### src/rtl/cc_pkg.sv
// Rate codes, puncture period and keep-mask lookup shared by the coder wrapper and puncturer.
package cc_pkg;

  localparam int unsigned CC_RATE_W = 2;

  typedef enum logic [CC_RATE_W-1:0] {
    CC_RATE_1_2 = 2'd0,
    CC_RATE_2_3 = 2'd1,
    CC_RATE_3_4 = 2'd2,
    CC_RATE_5_6 = 2'd3
  } cc_rate_e;

  function automatic logic [2:0] cc_period(cc_rate_e rate);
    logic [2:0] p;
    p = 3'd1;
    case (rate)
      CC_RATE_1_2: p = 3'd1;
      CC_RATE_2_3: p = 3'd2;
      CC_RATE_3_4: p = 3'd3;
      CC_RATE_5_6: p = 3'd5;
      default:     p = 3'd1;
    endcase
    return p;
  endfunction

  // Returns {keep_Y, keep_X}. All 802.16 patterns share the prefix 11,10,01,10,01,
  // so phase alone selects the mask; out-of-period phases fall back to keep-both.
  function automatic logic [1:0] cc_keep(cc_rate_e rate, logic [2:0] ph);
    logic [1:0] m;
    if (ph == 3'd0 || ph >= cc_period(rate)) m = 2'b11;
    else if (ph[0])                          m = 2'b10;
    else                                     m = 2'b01;
    return m;
  endfunction

endpackage

### src/rtl/punc_fifo.sv
// Tagged bit FIFO: up to two writes and one read per clock, registered read port.
module punc_fifo #(
  parameter  int unsigned DEPTH = 8,
  localparam int unsigned AW    = $clog2(DEPTH)
) (
  input  logic        clk,
  input  logic        reset,
  input  logic        i_wr0_en,
  input  logic [1:0]  i_wr0,
  input  logic        i_wr1_en,
  input  logic [1:0]  i_wr1,
  output logic [AW:0] o_count,
  output logic        o_rd_valid,
  output logic [1:0]  o_rd
);

  logic [1:0]    r_mem [DEPTH];
  logic [AW-1:0] r_wptr;
  logic [AW-1:0] r_rptr;
  logic [AW:0]   r_count;
  logic          r_rd_valid;
  logic [1:0]    r_rd;
  logic          w_rd;
  logic [AW-1:0] w_wptr1;

  assign w_rd    = (r_count != '0);
  assign w_wptr1 = r_wptr + AW'(1);

  always_ff @(posedge clk) begin
    if (i_wr0_en) r_mem[r_wptr]  <= i_wr0;
    if (i_wr1_en) r_mem[w_wptr1] <= i_wr1;
  end

  always_ff @(posedge clk or posedge reset) begin
    if (reset) begin
      r_wptr     <= '0;
      r_rptr     <= '0;
      r_count    <= '0;
      r_rd_valid <= 1'b0;
      r_rd       <= '0;
    end else begin
      r_wptr  <= r_wptr + AW'(i_wr0_en) + AW'(i_wr1_en);
      r_count <= r_count + (AW+1)'(i_wr0_en) + (AW+1)'(i_wr1_en) - (AW+1)'(w_rd);
      r_rd_valid <= w_rd;
      if (w_rd) begin
        r_rd   <= r_mem[r_rptr];
        r_rptr <= r_rptr + AW'(1);
      end
    end
  end

  assign o_count    = r_count;
  assign o_rd_valid = r_rd_valid;
  assign o_rd       = r_rd;

endmodule

### src/rtl/cc_puncture.sv
// 802.16 OFDM puncturer: rate latch, phase counter, mask steering into a tagged bit FIFO.
module cc_puncture
  import cc_pkg::*;
#(
  parameter int unsigned FIFO_DEPTH = 8
) (
  input  logic       clk,
  input  logic       reset,
  input  logic       valid_in,
  input  logic [1:0] xy_in,
  input  logic       sob_in,
  input  logic       eob_in,
  input  logic [1:0] cc_rate,
  output logic       in_ready,
  output logic       z,
  output logic       valid_out,
  output logic       last_out,
  output logic       phase_err
);

  localparam int unsigned CW = $clog2(FIFO_DEPTH) + 1;
  localparam logic [CW-1:0] DEPTH_C = CW'(FIFO_DEPTH);

  cc_rate_e      r_rate;
  logic [2:0]    r_ph;
  logic          r_perr;

  cc_rate_e      w_rate;
  logic [2:0]    w_ph;
  logic [1:0]    w_keep;
  logic          w_last_ph;
  logic          w_accept;
  logic          w_wr0_en;
  logic          w_wr1_en;
  logic [1:0]    w_wr0;
  logic [1:0]    w_wr1;
  logic [CW-1:0] w_count;
  logic [1:0]    w_rd;

  // The sob pair uses its own cc_rate and phase 0 before the latch updates.
  assign w_rate    = sob_in ? cc_rate_e'(cc_rate) : r_rate;
  assign w_ph      = sob_in ? 3'd0 : r_ph;
  assign w_keep    = cc_keep(w_rate, w_ph);
  assign w_last_ph = (w_ph == cc_period(w_rate) - 3'd1);
  assign in_ready  = (DEPTH_C - w_count) >= CW'(2);
  assign w_accept  = valid_in && in_ready;

  // Kept bits are packed X-first; the tag lands on whichever entry is written last.
  always_comb begin
    w_wr0_en = 1'b0;
    w_wr1_en = 1'b0;
    w_wr0    = '0;
    w_wr1    = '0;
    if (w_accept) begin
      w_wr0_en = 1'b1;
      if (w_keep == 2'b11) begin
        w_wr1_en = 1'b1;
        w_wr0    = {1'b0, xy_in[0]};
        w_wr1    = {eob_in, xy_in[1]};
      end else if (w_keep[0]) begin
        w_wr0    = {eob_in, xy_in[0]};
      end else begin
        w_wr0    = {eob_in, xy_in[1]};
      end
    end
  end

  always_ff @(posedge clk or posedge reset) begin
    if (reset) begin
      r_rate <= CC_RATE_1_2;
      r_ph   <= '0;
      r_perr <= 1'b0;
    end else begin
      r_perr <= w_accept && eob_in && !w_last_ph;
      if (w_accept) begin
        if (sob_in) r_rate <= w_rate;
        r_ph <= (eob_in || w_last_ph) ? 3'd0 : w_ph + 3'd1;
      end
    end
  end

  punc_fifo #(
    .DEPTH (FIFO_DEPTH)
  ) u_fifo (
    .clk        (clk),
    .reset      (reset),
    .i_wr0_en   (w_wr0_en),
    .i_wr0      (w_wr0),
    .i_wr1_en   (w_wr1_en),
    .i_wr1      (w_wr1),
    .o_count    (w_count),
    .o_rd_valid (valid_out),
    .o_rd       (w_rd)
  );

  assign z         = w_rd[0];
  assign last_out  = w_rd[1];
  assign phase_err = r_perr;

endmodule

### config.mk
export PLATFORM = asap7
export DESIGN_NAME = cc_puncture
export DESIGN_NICKNAME = d
export VERILOG_FILES = /design/src/rtl/cc_pkg.sv /design/src/rtl/punc_fifo.sv /design/src/rtl/cc_puncture.sv
export SDC_FILE = /design/constraint.sdc
export NUM_CORES = 1
export LEC_CHECK = 0
export BUFFER_PORTS_ARGS = -buffer_cell BUFx2_ASAP7_75t_R
export CORE_MARGIN = 1
export CORE_UTILIZATION = 30
export CORNER = TC
export CTS_CLUSTER_DIAMETER = 50
export DETAILED_ROUTE_END_ITERATION = 8
export REMOVE_ABC_BUFFERS = 1
export SYNTH_ARGS = -nofsm -noshare
export SYNTH_HDL_FRONTEND = slang
export SYNTH_SLANG_ARGS = --single-unit
### constraint.sdc
# times in ps, capacitances in fF
create_clock -name clk -period 850 [get_ports clk]
set_input_delay 127.5 -clock clk [delete_from_list [all_inputs] [get_ports clk]]
set_output_delay 127.5 -clock clk [all_outputs]
set_load 10 [all_outputs]
# After elaboration in Yosys (flattened, before gate mapping)
# Memory sizes are Yosys's and may differ from the RTL's. A register that Yosys moved wholly into a read port is not among the register bits.
# Index checks and enable logic that the tools add are counted.
word_totals:
  n_memories: 1
  ramBits: 16
  inputBits: 9
  out_inout_bits: 5
  ff_bits: 17
mem_list:
  columns: ["name", "words", "word_bits", "read_ports", "rd_clocked_by_memory_dff", "wr", "line_no", "source"]
  rows:
  - ["u_fifo.r_mem", 8, 2, 1, 1, 2, "punc_fifo.sv:17", "logic [1:0] r_mem [DEPTH];"]
classes:
  n_reduce_logical: 10
  muxes: 18
  magnitude_cmp: 2
  n_addsub: 10
  eq_ne: 5
op_table:
  columns: ["operator", "n"]
  rows:
  - ["$mux W2", 7]
  - ["$pmux W3 S4", 1]
  - ["$add A3 B1 Y3 const B", 3]
  - ["$add A4 B1 Y4", 2]
  - ["$mux W1", 8]
  - ["$add A3 B1 Y3", 2]
  - ["$eq A2 B2 Y1 const B", 3]
  - ["$mux W3", 2]
  - ["$ge A4 B2 Y1 const B", 1]
  - ["$reduce_bool A4 Y1", 1]
  - ["$sub A4 B1 Y4", 1]
  - ["$sub A4 B4 Y4 const A", 1]
  - ["$eq A3 B3 Y1", 1]
  - ["$ge A3 B3 Y1", 1]
  - ["$logic_and A1 B1 Y1", 3]
  - ["$logic_not A3 Y1", 1]
  - ["$sub A3 B1 Y3 const B", 1]
  - ["$eq A2 B1 Y1 const B", 1]
  - ["$logic_not A2 Y1", 1]
  - ["$logic_or A1 B1 Y1", 2]
  - ["$reduce_and A2 Y1", 1]
  - ["$logic_not A1 Y1", 1]

# Logic depth before layout (Yosys ltp)
# Gate-level depths: netlist (run 1).
depth:
  ltp_word: 11
  ltp_mapped: 11
  mapped_depth_nobuf: 10

# Modules after synthesis
# From an unflattened synthesis (run 1), not the netlist that was laid out.
unflattened:
  hier_cells: 253
  area_unflattened_um2: 32.659
by_module_without_submodules:
  columns: ["mod", "area_each_um2", "cells_per_inst", "instances"]
  rows:
  - ["punc_fifo", 25.019, 189, 1]
  - ["cc_puncture", 7.640, 64, 1]

# Worst setup path after synthesis (run 1)
# No wires, ideal clock.
synth_path:
  path_kind: "input to register"
  startpoint: "in sob_in"
  endpoint: "reg u_fifo.r_count[2], in the netlist u_fifo.o_count[2]"
  arrival_ps: 422.2
  n_path_buf: 1
  setup_time_ps: 18.9
  path_stages: 10
  path_slack_ps: 408.9
  cell_sequence: "BUFx3 -> OA31x2 -> AO21x2 -> AND2x2 -> XNOR2x2 -> FAx1 -> INVx1 -> FAx1 -> XNOR2x2 -> XNOR2x2"
synth_via:
  elab_chain_len: 11
  elab_cells_between_ends: 17
  cone_classes: "add/sub (2); order compare (1); eq/ne (4); mux (7); reduce/logical (3)"
synth_lines:
  columns: ["item", "line_no", "source"]
  rows:
  - ["start, declared", "cc_puncture.sv:11", "input logic sob_in,"]
  - ["$mux W2", "cc_puncture.sv:41", "assign w_rate = sob_in ? cc_rate_e'(cc_rate) : r_rate;"]
  - ["$eq A2 B2 Y1, or another cell as far along", "cc_pkg.sv:16", "case (rate)"]
  - ["$pmux W3 S4", "cc_pkg.sv:16", null]
  - ["$ge A3 B3 Y1", "cc_pkg.sv:30", "if (ph == 3'd0 || ph >= cc_period(rate)) m = 2'b11;"]
  - ["$logic_or A1 B1 Y1", "cc_pkg.sv:30", null]
  - ["$mux W2 *", "cc_pkg.sv:30", null]
  - ["$eq A2 B2 Y1 *", "cc_puncture.sv:56", "if (w_keep == 2'b11) begin"]
  - ["$mux W1 *", "cc_puncture.sv:56", null]
  - ["$mux W1 *", "cc_puncture.sv:54", "if (w_accept) begin"]
  - ["$add A4 B1 Y4 *", "punc_fifo.sv:43", "r_count <= r_count + (AW+1)'(i_wr0_en) + (AW+1)'(i_wr1_en) - (AW+1)'(w_rd);"]
  - ["$sub A4 B1 Y4 *", "punc_fifo.sv:43", null]
  - ["end signal, assigned", "punc_fifo.sv:43", null]
  - ["end, declared", "punc_fifo.sv:20", "logic [AW:0] r_count;"]
# Mark *: on every way between the ends. The rest lies on a longest branch, timed or not.
# A chain may end at the register's enable or synchronous reset.

# Worst setup path after layout (run 1)
layout_path:
  startpoint: "reg u_fifo.r_count[2], in the netlist u_fifo.o_count[2]"
  endpoint: "reg u_fifo.r_count[2], in the netlist u_fifo.o_count[2]"
layout_via:
  elab_chain_len: 7
  elab_cells_between_ends: 9
  cone_classes: "add/sub (4); order compare (1); mux (2); reduce/logical (2)"
layout_lines:
  columns: ["item", "line_no", "source"]
  rows:
  - ["$sub A4 B4 Y4", "cc_puncture.sv:45", "assign in_ready = (DEPTH_C - w_count) >= CW'(2);"]
  - ["$ge A4 B2 Y1", "cc_puncture.sv:45", null]
  - ["$logic_and A1 B1 Y1", "cc_puncture.sv:46", "assign w_accept = valid_in && in_ready;"]
  - ["$mux W1", "cc_puncture.sv:54", null]
  - ["$add A4 B1 Y4 (2 in a row)", "punc_fifo.sv:43", null]
  - ["$sub A4 B1 Y4 *", "punc_fifo.sv:43", null]
# Marked as above.

==> metrics.json, run 1 <==
{
  "timing": {
    "relSlewSlack_pct": 49.34,
    "layout_worst_path_cycle_share_pct": 52.60,
    "worstMarginPinSlew_ps": 162.1,
    "max_clock_freq_mhz": 2237,
    "maxSlewViolCount": 0,
    "timing.hold.ws_ps": 52.09,
    "finalSetupViolations": 0,
    "setup_slack_ps": 402.9,
    "setup_repair_after_global_routing_missed_its_margin": "no",
    "timing.final.hold_violations": 0,
    "tns_ps": 0,
    "min_period_ps": 447.1,
    "fin_skew_ps": 5.706
  },
  "floorplanning": {
    "floorplan.die.width_um": 12.43,
    "die_area_um2": 154.5,
    "design.core.area_um2": 106.4,
    "top_level_i_o_count": 14,
    "core.rowCount": 38,
    "initial_utilization_pct": 30.67,
    "die_y_um": 12.43
  },
  "clocking": {
    "cts_max_path_buffers": 2,
    "cts_inserted_buffers": 5,
    "cts_max_level": 2,
    "tritoncts_num_sinks": 35,
    "tritoncts": "done",
    "insertion_delay_of_the_later_clocked_pin_in_the_worst_skew_pair_ps": 54,
    "cts_setup_buffers": 0,
    "path_clk_slew_ps": 38,
    "cts_hold_buffers": 0,
    "clockRootBuffer": "BUFx2_ASAP7_75t_R",
    "post_cts_resize_count": 0
  },
  "synthesis": {
    "yosys.cell_count.top_type": "INVx1_ASAP7_75t_R",
    "synth_top_cells_by_area": "DFFASRHQNx1_ASAP7_75t_R 22%, DFFHQNx1_ASAP7_75t_R 14%, AO21x1_ASAP7_75t_R 5.9%",
    "syn-cell-area_um2": 32.63,
    "yosysWarnings": 1,
    "netlist.area_leader.share_pct": 22.07,
    "syn_inst": 250,
    "post_synth.cell_area_avg_um2": 0.1305,
    "synth-seq-area-share_pct": 36.37,
    "synth_top_cells_by_count": "32 x INVx1_ASAP7_75t_R, 22 x AO21x1_ASAP7_75t_R, 19 x DFFASRHQNx1_ASAP7_75t_R, 17 x NAND2x1_ASAP7_75t_R, 16 x DFFHQNx1_ASAP7_75t_R",
    "synth_seq_cells": 35,
    "ys_dominant_reg_cell": "DFFASRHQNx1_ASAP7_75t_R",
    "yosysUniqueCellTypes": 38,
    "yosys.area.top_type": "DFFASRHQNx1_ASAP7_75t_R",
    "synth_async_sr_flop_share_pct": 54.29
  },
  "worst_setup_path": {
    "end_kind": "register",
    "startpoint_type": "register",
    "crit_top_cell": "XNOR2x2_ASAP7_75t_R",
    "r2r_slack_ps": 403,
    "worst_path_max_delay_cell": "DFFASRHQNx1_ASAP7_75t_R",
    "worst-path-max-fanout": 20,
    "cp_top_family": "simple AND/OR/NAND/NOR gates",
    "critical_path_class": "reg2reg",
    "worstPathBufferInverterCount": 1,
    "cp_data_arrival_time_ps": 488,
    "timing.critical_path.required_ps": 891,
    "critical_path.max_stage_delay_ps": 84,
    "crit_chain": "NOR2x1 -> AND3x1 -> NOR3x1 -> AND2x2 -> XNOR2x2 -> FAx1 -> INVx1 -> FAx1 -> XNOR2x2 -> XNOR2x2"
  },
  "drt": {
    "drc_errors": 0,
    "routed-via-count": 2231,
    "ant_nets": 0,
    "via_per_inst": 6.356,
    "detailedRoute.firstPassIterationCount": 3,
    "wirelength_um": 557,
    "avgRoutedWirePerCell_um": 1.587,
    "starting_drt_drc_count": 55
  },
  "cells_and_area": {
    "fill_cells": 524,
    "synthToLayoutAreaGrowth_pct": 10.50,
    "final_layout_size_suffix_gt1_share_pct": 29.82,
    "diodes": 0,
    "design.final.nets": 285
  },
  "run_status": {
    "outcome": "complete, no violations"
  },
  "global_route": {
    "grt_remaining_overflow": 0,
    "grt_start_max_net_pins": 21,
    "aggregate_global_route_resource_usage_pct": 4.634,
    "wire_length_of_the_first_global_routing_pass_um": 922,
    "grt_pass1_vias": 1972
  },
  "pwr": {
    "vdd.ir_drop.worst_uv": 2593,
    "leakage_nw": 24.11,
    "powerDensity_mw_per_mm2": 8611
  },
  "place": {
    "io_buffer_count": 13,
    "pre_cts_ws_ps": 368.3,
    "dp_hpwl_um": 415,
    "gp_routability_congestion": 0.5285
  },
  "min_path": {
    "hold_path.class": "reg2reg"
  },
  "flow_run": {
    "maxCapViolCount": 0
  }
}
## placed cells by master, fill, tap and decap left out, types with 10 or more instances in the layout
cell type and count:
AND3x1_ASAP7_75t_R 14, DFFHQNx1_ASAP7_75t_R 16, OR3x1_ASAP7_75t_R 10, DFFASRHQNx1_ASAP7_75t_R 19, NAND2x1_ASAP7_75t_R 17, INVx1_ASAP7_75t_R 32
AO21x1_ASAP7_75t_R 22, OA21x2_ASAP7_75t_R 12, AND2x2_ASAP7_75t_R 15, TIEHIx1_ASAP7_75t_R 19, BUFx2_ASAP7_75t_R 18, OA211x2_ASAP7_75t_R 12
## final cells by class
class	count	area, um^2	share of cell area (%)
inverters	34	1.516	4.205
clock inverters	2	0.1750	0.4852
multi-input cells	166	17.93	49.74
flip-flops and latches	35	11.87	32.92
clock buffers	6	0.5686	1.577
repair buffers	13	0.9477	2.628
well taps	76	2.216	6.146
tie cells	19	0.8311	2.305
## where the power goes
group	internal [mW]	total, mW	switching [mW]	leakage, nW
sequential	0.0854	0.116	0.0302	6.97
clock	0.0122	0.0306	0.0184	0.853
combinational	0.0842	0.164	0.0801	16.3
## stage by stage
step	instance area [um^2]	utilization (%)	total power [mW]	cells
after global routing	36.06	33.90	0.3225	351
after CTS	36.06	33.90	0.3114	351
final	36.06	33.90	0.3105	351
after detailed placement	35.31	33.20	0.2821	343
after floorplan	32.15	-	0.2619	254
after global placement	35.31	33.20	0.2811	343
## worst reg2reg max path, stage by stage (launching register included)
cell and delay [ps]:
DFFASRHQNx1_ASAP7_75t_R 84, NOR2x1_ASAP7_75t_R 22, AND3x1_ASAP7_75t_R 38, NOR3x1_ASAP7_75t_R 68, AND2x2_ASAP7_75t_R 50, XNOR2x2_ASAP7_75t_R 29, FAx1_ASAP7_75t_R 25, INVx1_ASAP7_75t_R 23
FAx1_ASAP7_75t_R 28, XNOR2x2_ASAP7_75t_R 41, XNOR2x2_ASAP7_75t_R 28
## logic make-up after synthesis
kind of cell / after synthesis / synth area share, %
xor gates and xnor gates: 10 / 4.960
other: 1 / 0.1340
DFF: 35 / 36.37
and+or+nand+nor: 81 / 23.15
adders and majority gates: 2 / 1.251
buffers and inverters: 48 / 8.534
AOI/OAI and AO/OA: 73 / 25.60
## routing by layer
metal  global-route usage [%]  vias up  wire (um)
M3                      8.484       84        263
M2                      11.28     1248        246
M5                      1.606        0         16
M6                          0        0          0
M1                          -      886          -
M4                      1.395       13         29
M7                          0        -          0
## path summary, 6_finish.rpt
| path | to | cells after the start | startpoint |
|---|---|---|---|
| worst max-delay path | u_fifo.o_count[2] | 10 | u_fifo.o_count[2] |
| worst min-delay path | u_fifo.r_mem[6][1] | 1 | u_fifo.r_mem[6][1] |
| worst max register to register | u_fifo.o_count[2] | 10 | u_fifo.o_count[2] |
| worst min register to register | u_fifo.r_mem[6][1] | 1 | u_fifo.r_mem[6][1] |
| max in group asynchronous | u_fifo.r_wptr[2] | 2 | reset |
| min in group asynchronous | u_fifo.o_rd[1] | 2 | reset |
## flip-flops by register name, indices dropped and copies added, names as in the netlist
| register | flops |
|---|---|
| u_fifo.r_mem | 16 |
| u_fifo.o_count | 4 |
| r_ph | 3 |
| u_fifo.r_rptr | 3 |
| u_fifo.r_wptr | 3 |
| r_rate | 2 |
| u_fifo.o_rd | 2 |
| phase_err | 1 |
| u_fifo.o_rd_valid | 1 |
(Power assumes the default switching activity.)
==> run 2, diff against run 1 <==
--- a/config.mk
+++ b/config.mk
@@ -5,6 +5,7 @@
 export SDC_FILE = /design/constraint.sdc
 export NUM_CORES = 1
 export LEC_CHECK = 0
+export ABC_AREA = 1
 export BUFFER_PORTS_ARGS = -buffer_cell BUFx2_ASAP7_75t_R
 export CORE_MARGIN = 1
 export CORE_UTILIZATION = 30
==> constraint.sdc (replaced) <==
# times in ps, capacitances in fF
create_clock -name clk -period 419 [get_ports clk]
set_input_delay 62.85 -clock clk [delete_from_list [all_inputs] [get_ports clk]]
set_output_delay 62.85 -clock clk [all_outputs]
set_load 10 [all_outputs]
==> run 2 against run 1 <==
Combinational power is 120% higher. Utilization is 1.3 points higher. Critical path depth is 4 higher. Register-to-register slack worse by 360 ps. Wire length is 3.6% higher. Via count is 2.1% higher. Total power is 110% higher. Global-route usage hardly changed. Highest routed layer unchanged. Count of clock-buffer cells in the layout is 2 higher.
==> metrics.json, run 2 <==
{
  "timing": {
    "fin_skew_ps": 3.913,
    "setup_repair_after_global_routing_missed_its_margin": "no",
    "layout_worst_path_cycle_share_pct": 90.35,
    "maxSlewViolCount": 0,
    "finalSetupViolations": 0,
    "max_clock_freq_mhz": 2642,
    "timing.final.hold_violations": 0,
    "tns_ps": 0,
    "min_period_ps": 378.6,
    "relSlewSlack_pct": 49.30,
    "worstMarginPinSlew_ps": 162.2,
    "setup_slack_ps": 40.45
  },
  "place": {
    "gp_routability_congestion": 0.5536,
    "pre_cts_ws_ps": 2.827,
    "io_buffer_count": 13,
    "dp_hpwl_um": 464.6
  },
  "clocking": {
    "cts_max_path_buffers": 2,
    "cts_setup_buffers": 0,
    "cts_inserted_buffers": 5,
    "tritoncts_num_sinks": 35,
    "cts_max_level": 2,
    "insertion_delay_of_the_later_clocked_pin_in_the_worst_skew_pair_ps": 56,
    "cts_hold_buffers": 0,
    "path_clk_slew_ps": 20,
    "post_cts_resize_count": 0,
    "clockRootBuffer": "BUFx4_ASAP7_75t_R",
    "tritoncts": "done"
  },
  "floorplanning": {
    "design.core.area_um2": 112.0,
    "die_y_um": 12.67,
    "top_level_i_o_count": 14,
    "die_area_um2": 160.6,
    "core.rowCount": 39,
    "floorplan.die.width_um": 12.67,
    "initial_utilization_pct": 30.51
  },
  "min_path": {
    "hold_path.class": "in2reg"
  },
  "synthesis": {
    "syn-cell-area_um2": 34.18,
    "yosys.area.top_type": "DFFASRHQNx1_ASAP7_75t_R",
    "ys_dominant_reg_cell": "DFFASRHQNx1_ASAP7_75t_R",
    "synth_async_sr_flop_share_pct": 54.29,
    "netlist.area_leader.share_pct": 21.08,
    "synth_top_cells_by_count": "41 x NOR2x1_ASAP7_75t_R, 37 x INVx1_ASAP7_75t_R, 28 x AO21x1_ASAP7_75t_R, 28 x NAND2x1_ASAP7_75t_R, 19 x DFFASRHQNx1_ASAP7_75t_R",
    "synth_top_cells_by_area": "DFFASRHQNx1_ASAP7_75t_R 21%, DFFHQNx1_ASAP7_75t_R 14%, NOR2x1_ASAP7_75t_R 10%",
    "yosys.cell_count.top_type": "NOR2x1_ASAP7_75t_R",
    "post_synth.cell_area_avg_um2": 0.1243,
    "yosysWarnings": 1,
    "yosysUniqueCellTypes": 30,
    "syn_inst": 275,
    "synth_seq_cells": 35,
    "synth-seq-area-share_pct": 34.73
  },
  "pwr": {
    "vdd.ir_drop.worst_uv": 5289,
    "powerDensity_mw_per_mm2": 16570,
    "leakage_nw": 29.22
  },
  "flow_run": {
    "maxCapViolCount": 0
  },
  "cells_and_area": {
    "fill_cells": 575,
    "final_layout_size_suffix_gt1_share_pct": 23.44,
    "area.sequential_um2": 11.87,
    "design.final.nets": 330,
    "final_common_cell": "NOR2x1_ASAP7_75t_R",
    "mostFrequentLayoutCells": "41 x NOR2x1_ASAP7_75t_R, 37 x INVx1_ASAP7_75t_R, 28 x NAND2x1_ASAP7_75t_R, 28 x AO21x1_ASAP7_75t_R",
    "synthToLayoutAreaGrowth_pct": 15.40,
    "largest_register_ffs": 16,
    "multi_input_comb_area_um2": 19.92,
    "largest_register": "u_fifo.r_mem",
    "diodes": 0
  },
  "drt": {
    "detailedRoute.firstPassIterationCount": 3,
    "wirelength_um": 577,
    "m4_routed_wl_um": 21,
    "avgRoutedWirePerCell_um": 1.450,
    "routed-via-count": 2277,
    "m3_wirelength_um": 290,
    "wl_m2_um": 248,
    "via_per_inst": 5.721,
    "ant_nets": 0,
    "starting_drt_drc_count": 45,
    "drc_errors": 0
  },
  "worst_setup_path": {
    "end_kind": "register",
    "timing.critical_path.required_ps": 459,
    "startpoint_type": "register",
    "cp_data_arrival_time_ps": 418,
    "worst-path-max-fanout": 3,
    "critical_path_class": "reg2reg"
  },
  "global_route": {
    "wire_length_of_the_first_global_routing_pass_um": 982,
    "grt_start_max_net_pins": 20,
    "grt_remaining_overflow": 0,
    "grt_pass1_vias": 2204,
    "aggregate_global_route_resource_usage_pct": 4.644
  },
  "run_status": {
    "outcome": "complete, no violations"
  }
}
run 2: worst max-delay path: stages (launching register included):
cell	delay, ps
DFFASRHQNx1_ASAP7_75t_R	74
NOR2x1_ASAP7_75t_R	23
INVx2_ASAP7_75t_R	12
NAND2x1_ASAP7_75t_R	16
AND2x2_ASAP7_75t_R	23
NOR2x1_ASAP7_75t_R	14
INVx1_ASAP7_75t_R	14
OAI21x1_ASAP7_75t_R	18
NAND2x2_ASAP7_75t_R	15
XOR2x2_ASAP7_75t_R	31
FAx1_ASAP7_75t_R	34
NOR2x1_ASAP7_75t_R	25
NAND2x1_ASAP7_75t_R	19
NAND2x1_ASAP7_75t_R	12
XOR2x2_ASAP7_75t_R	33
run 2: through the flow:
| stage | hold slack, ps | instance area, um^2 | utilization [%] | total power, mW | instances |
|---|---|---|---|---|---|
| 6_report | 34.45 | 39.44 | 35.21 | 0.6535 | 398 |
| 5_1_grt | 32.59 | 39.44 | 35.21 | 0.6807 | 398 |
| 4_1_cts | 33.74 | 39.44 | 35.21 | 0.6572 | 398 |
| 3_5_place_dp | 58.97 | 38.53 | 34.40 | 0.5876 | 390 |
| 3_3_place_gp | 58.52 | 38.53 | 34.40 | 0.5845 | 390 |
| 2_1_floorplan | 55.95 | 34.35 | - | 0.5329 | 288 |
run 2: worst paths after layout:
check | start | end | slack (ps) | cells after the start
min reg2reg | u_fifo.o_rd[0] | u_fifo.o_rd[0] | 58 | 1
max reg2reg | r_ph[0] | u_fifo.o_count[3] | 40 | 14
min | cc_rate[1] | r_rate[1] | 34 | 2
min in group asynchronous | reset | phase_err | 43 | 2
max | r_ph[0] | u_fifo.o_count[3] | 40 | 14
max in group asynchronous | reset | r_ph[1] | 345 | 2
run 2: power by group:
part / total, mW / leakage (nW) / switching (mW) / internal [mW]
Combinational: 0.365 / 21.2 / 0.205 / 0.160
Sequential: 0.217 / 6.91 / 0.0436 / 0.174
Clock: 0.0713 / 1.11 / 0.0331 / 0.0382
Total: 0.653 / 29.2 / 0.282 / 0.372
run 2: cell families after synthesis:
family	synth area share, %
and+or+nand+nor	29.86
AOI/OAI and AO/OA	22.48
buffers and inverters	6.869
DFF	34.73
xor gates and xnor gates	4.735
adders and majority gates	1.195
other	0.1280
run 2: per-layer routing:
metal | track usage, % | share of wire [%]
M7 | 0 | 0
M5 | 1.724 | 2.8
M3 | 9.492 | 50
M6 | 0 | 0
M2 | 10.38 | 43
M4 | 1.031 | 3.6
run 2: layout make-up:
cell class / instances / share of cell area [%]
well taps: 78 / 5.767
flip-flops and latches: 35 / 30.09
inverters: 39 / 4.399
tie cells: 19 / 2.107
clock buffers: 8 / 2.292
repair buffers: 24 / 4.843
multi-input cells: 195 / 50.50
==> run 3, diff against run 2 <==
--- a/config.mk
+++ b/config.mk
@@ -12,6 +12,7 @@
 export CORNER = TC
 export CTS_CLUSTER_DIAMETER = 50
 export DETAILED_ROUTE_END_ITERATION = 8
+export GPL_TIMING_DRIVEN = 0
 export REMOVE_ABC_BUFFERS = 1
 export SYNTH_ARGS = -nofsm -noshare
 export SYNTH_HDL_FRONTEND = slang
==> run 3 against run 2 <==
Clock power is 21% higher. Clock skew is 1.2 ps lower. Via count hardly changed. Highest routed layer unchanged. Hold slack worse by 2.4 ps. Sequential power hardly changed. Non-clock buffer count is 2 lower. Largest power group unchanged. Global-route usage hardly changed. Total power is 2.9% higher. Die area stayed put. Count of clock-buffer cells in the layout stayed put. Sequential share of layout area is 0.19 points lower. Register-to-register slack worse by 20 ps.
==> metrics.json, run 3 (synthesis gave the netlist of run 2 again) <==
{
  "cells_and_area": {
    "multi_input_comb_area_um2": 20.09,
    "design.final.nets": 328,
    "synthToLayoutAreaGrowth_pct": 16.12,
    "largest_register_ffs": 16,
    "final_cell_area_um2": 39.69,
    "layout.core_utilization_pct": 35.43,
    "instances_no_fill": 396,
    "mostFrequentLayoutCells": "38 x NOR2x1_ASAP7_75t_R, 35 x INVx1_ASAP7_75t_R, 28 x NAND2x1_ASAP7_75t_R, 28 x AO21x1_ASAP7_75t_R",
    "largest_register": "u_fifo.r_mem",
    "diodes": 0,
    "fill_cells": 542,
    "area.sequential_um2": 11.87,
    "final_layout_size_suffix_gt1_share_pct": 24.53,
    "final_common_cell": "NOR2x1_ASAP7_75t_R"
  },
  "pwr": {
    "clock_power_share_pct": 12.8,
    "power_frac_comb_pct": 54.8,
    "powerDensity_mw_per_mm2": 16940,
    "sw_pwr_mw": 0.2859,
    "report.power.total_mw": 0.6722,
    "seq_power_share_pct": 32.4,
    "internal_power_mw": 0.3863,
    "leakage_nw": 29.46,
    "switching_share_pct": 42.52,
    "vdd.ir_drop.worst_uv": 4776
  },
  "clocking": {
    "tritoncts": "done",
    "insertion_delay_of_the_later_clocked_pin_in_the_worst_skew_pair_ps": 56,
    "cts_hold_buffers": 0,
    "cts_inserted_buffers": 5,
    "cts_max_level": 2,
    "cts_max_path_buffers": 2,
    "tritoncts_num_sinks": 35,
    "clockRootBuffer": "BUFx4_ASAP7_75t_R",
    "path_clk_slew_ps": 22
  },
  "floorplanning": {
    "initial_utilization_pct": 30.51,
    "die_area_um2": 160.6,
    "top_level_i_o_count": 14,
    "die_y_um": 12.67,
    "floorplan.die.width_um": 12.67,
    "design.core.area_um2": 112.0,
    "core.rowCount": 39
  },
  "worst_setup_path": {
    "cp_data_arrival_time_ps": 438,
    "critical_path.startpoint": "r_ph[1]",
    "worst-path-max-fanout": 4,
    "r2r-start": "r_ph[1]",
    "timing.critical_path.required_ps": 459,
    "startpoint_type": "register",
    "critical_path_class": "reg2reg",
    "end_kind": "register"
  },
  "drt": {
    "starting_drt_drc_count": 53,
    "avgRoutedWirePerCell_um": 1.475,
    "m4_routed_wl_um": 27,
    "via_per_inst": 5.747,
    "wl_m2_um": 246,
    "detailedRoute.firstPassIterationCount": 4,
    "wirelength_um": 584,
    "m3_wirelength_um": 290,
    "drc_errors": 0,
    "ant_nets": 0,
    "routed-via-count": 2276
  },
  "global_route": {
    "wire_length_of_the_first_global_routing_pass_um": 984,
    "grt_remaining_overflow": 0,
    "aggregate_global_route_resource_usage_pct": 4.691,
    "grt_start_max_net_pins": 20,
    "grt_pass1_vias": 2151
  },
  "timing": {
    "worstMarginPinSlew_ps": 164.4,
    "relSlewSlack_pct": 48.61,
    "finalSetupViolations": 0,
    "layout_worst_path_cycle_share_pct": 95.01,
    "timing.final.hold_violations": 0,
    "setup_repair_after_global_routing_missed_its_margin": "no",
    "maxSlewViolCount": 0,
    "tns_ps": 0,
    "min_period_ps": 398.1,
    "fin_skew_ps": 2.742,
    "max_clock_freq_mhz": 2512
  },
  "flow_run": {
    "maxCapViolCount": 0
  },
  "place": {
    "post_dp_cell_area_um2": 37.57,
    "io_buffer_count": 13,
    "gp_routability_congestion": 0.5537,
    "dp_hpwl_um": 450,
    "place.detailed.instances": 379
  },
  "run_status": {
    "outcome": "complete, no violations"
  },
  "min_path": {
    "min-delay-start": "cc_rate[1]",
    "hold_path.class": "in2reg"
  }
}
[run 3: changes by cell type in the layout (fill, tap and decap cells not counted), sizes merged]
| cell | previous run | this run |
|---|---|---|
| BUF | 32 | 30 |
[run 3: power groups by stage]
stage	combinational (mW)	sequential (mW)	clock [mW]
after floorplan	0.319	0.214	0
after global placement	0.350	0.221	0
after detailed placement	0.353	0.222	0
after CTS	0.357	0.218	0.0875
after global routing	0.389	0.222	0.0905
final	0.368	0.218	0.0860
[run 3: layer usage]
layer / share of wire (%) / global-route usage, % / vias to the layer above
M1: - / - / 948
M2: 42 / 10.74 / 1249
M3: 50 / 9.135 / 62
M4: 4.6 / 1.325 / 17
M5: 3.3 / 1.774 / 0
M6: 0 / 0 / 0
M7: 0 / 0 / -
[run 3: metrics by stage]
stage	hold WS (ps)	setup slack, ps
6_report	32.10	20.89
2_1_floorplan	55.95	-11.77
3_3_place_gp	58.31	-85.91
3_5_place_dp	58.41	-88.26
5_1_grt	28.86	3.462
4_1_cts	30.69	9.239
[run 3: final cells by class]
| cell class | instances | area share (%) |
|---|---|---|
| Tap cell | 78 | 5.731 |
| Timing Repair Buffer | 22 | 4.372 |
| Tie cell | 19 | 2.094 |
| Multi-Input combinational cell | 195 | 50.62 |
| Inverter | 39 | 4.445 |
| Sequential cell | 35 | 29.90 |
| Clock buffer | 8 | 2.829 |
[run 3: path summary, 6_finish.rpt]
kind,cells past startpoint,slack [ps],to
max,14,21,u_fifo.o_count[3]
min,2,32,r_rate[1]
max reg2reg,14,21,u_fifo.o_count[3]
min reg2reg,1,58,u_fifo.o_rd[1]
max in group asynchronous,2,345,u_fifo.r_rptr[2]
min in group asynchronous,2,43,u_fifo.o_count[2]
[run 3: what timing repair did]
action | 4_1_cts | 5_1_grt
setup buffers | 1 | 8
endpoints found under the setup margin | 7 | 2
pin swaps | 0 | 2
resized for setup | 3 | 2
[run 3: critical path: stages, from the launching register on]
cell and delay [ps]:
DFFASRHQNx1_ASAP7_75t_R 75, NOR2x2_ASAP7_75t_R 24, INVx2_ASAP7_75t_R 21, NAND2x1_ASAP7_75t_R 18, AND2x2_ASAP7_75t_R 23, NOR2x1_ASAP7_75t_R 14
INVx1_ASAP7_75t_R 14, OAI21x1_ASAP7_75t_R 19, NAND2x2_ASAP7_75t_R 20, XOR2x2_ASAP7_75t_R 33, FAx1_ASAP7_75t_R 35, NOR2x1_ASAP7_75t_R 23
NAND2x1_ASAP7_75t_R 18, NAND2x1_ASAP7_75t_R 11, XOR2x2_ASAP7_75t_R 33
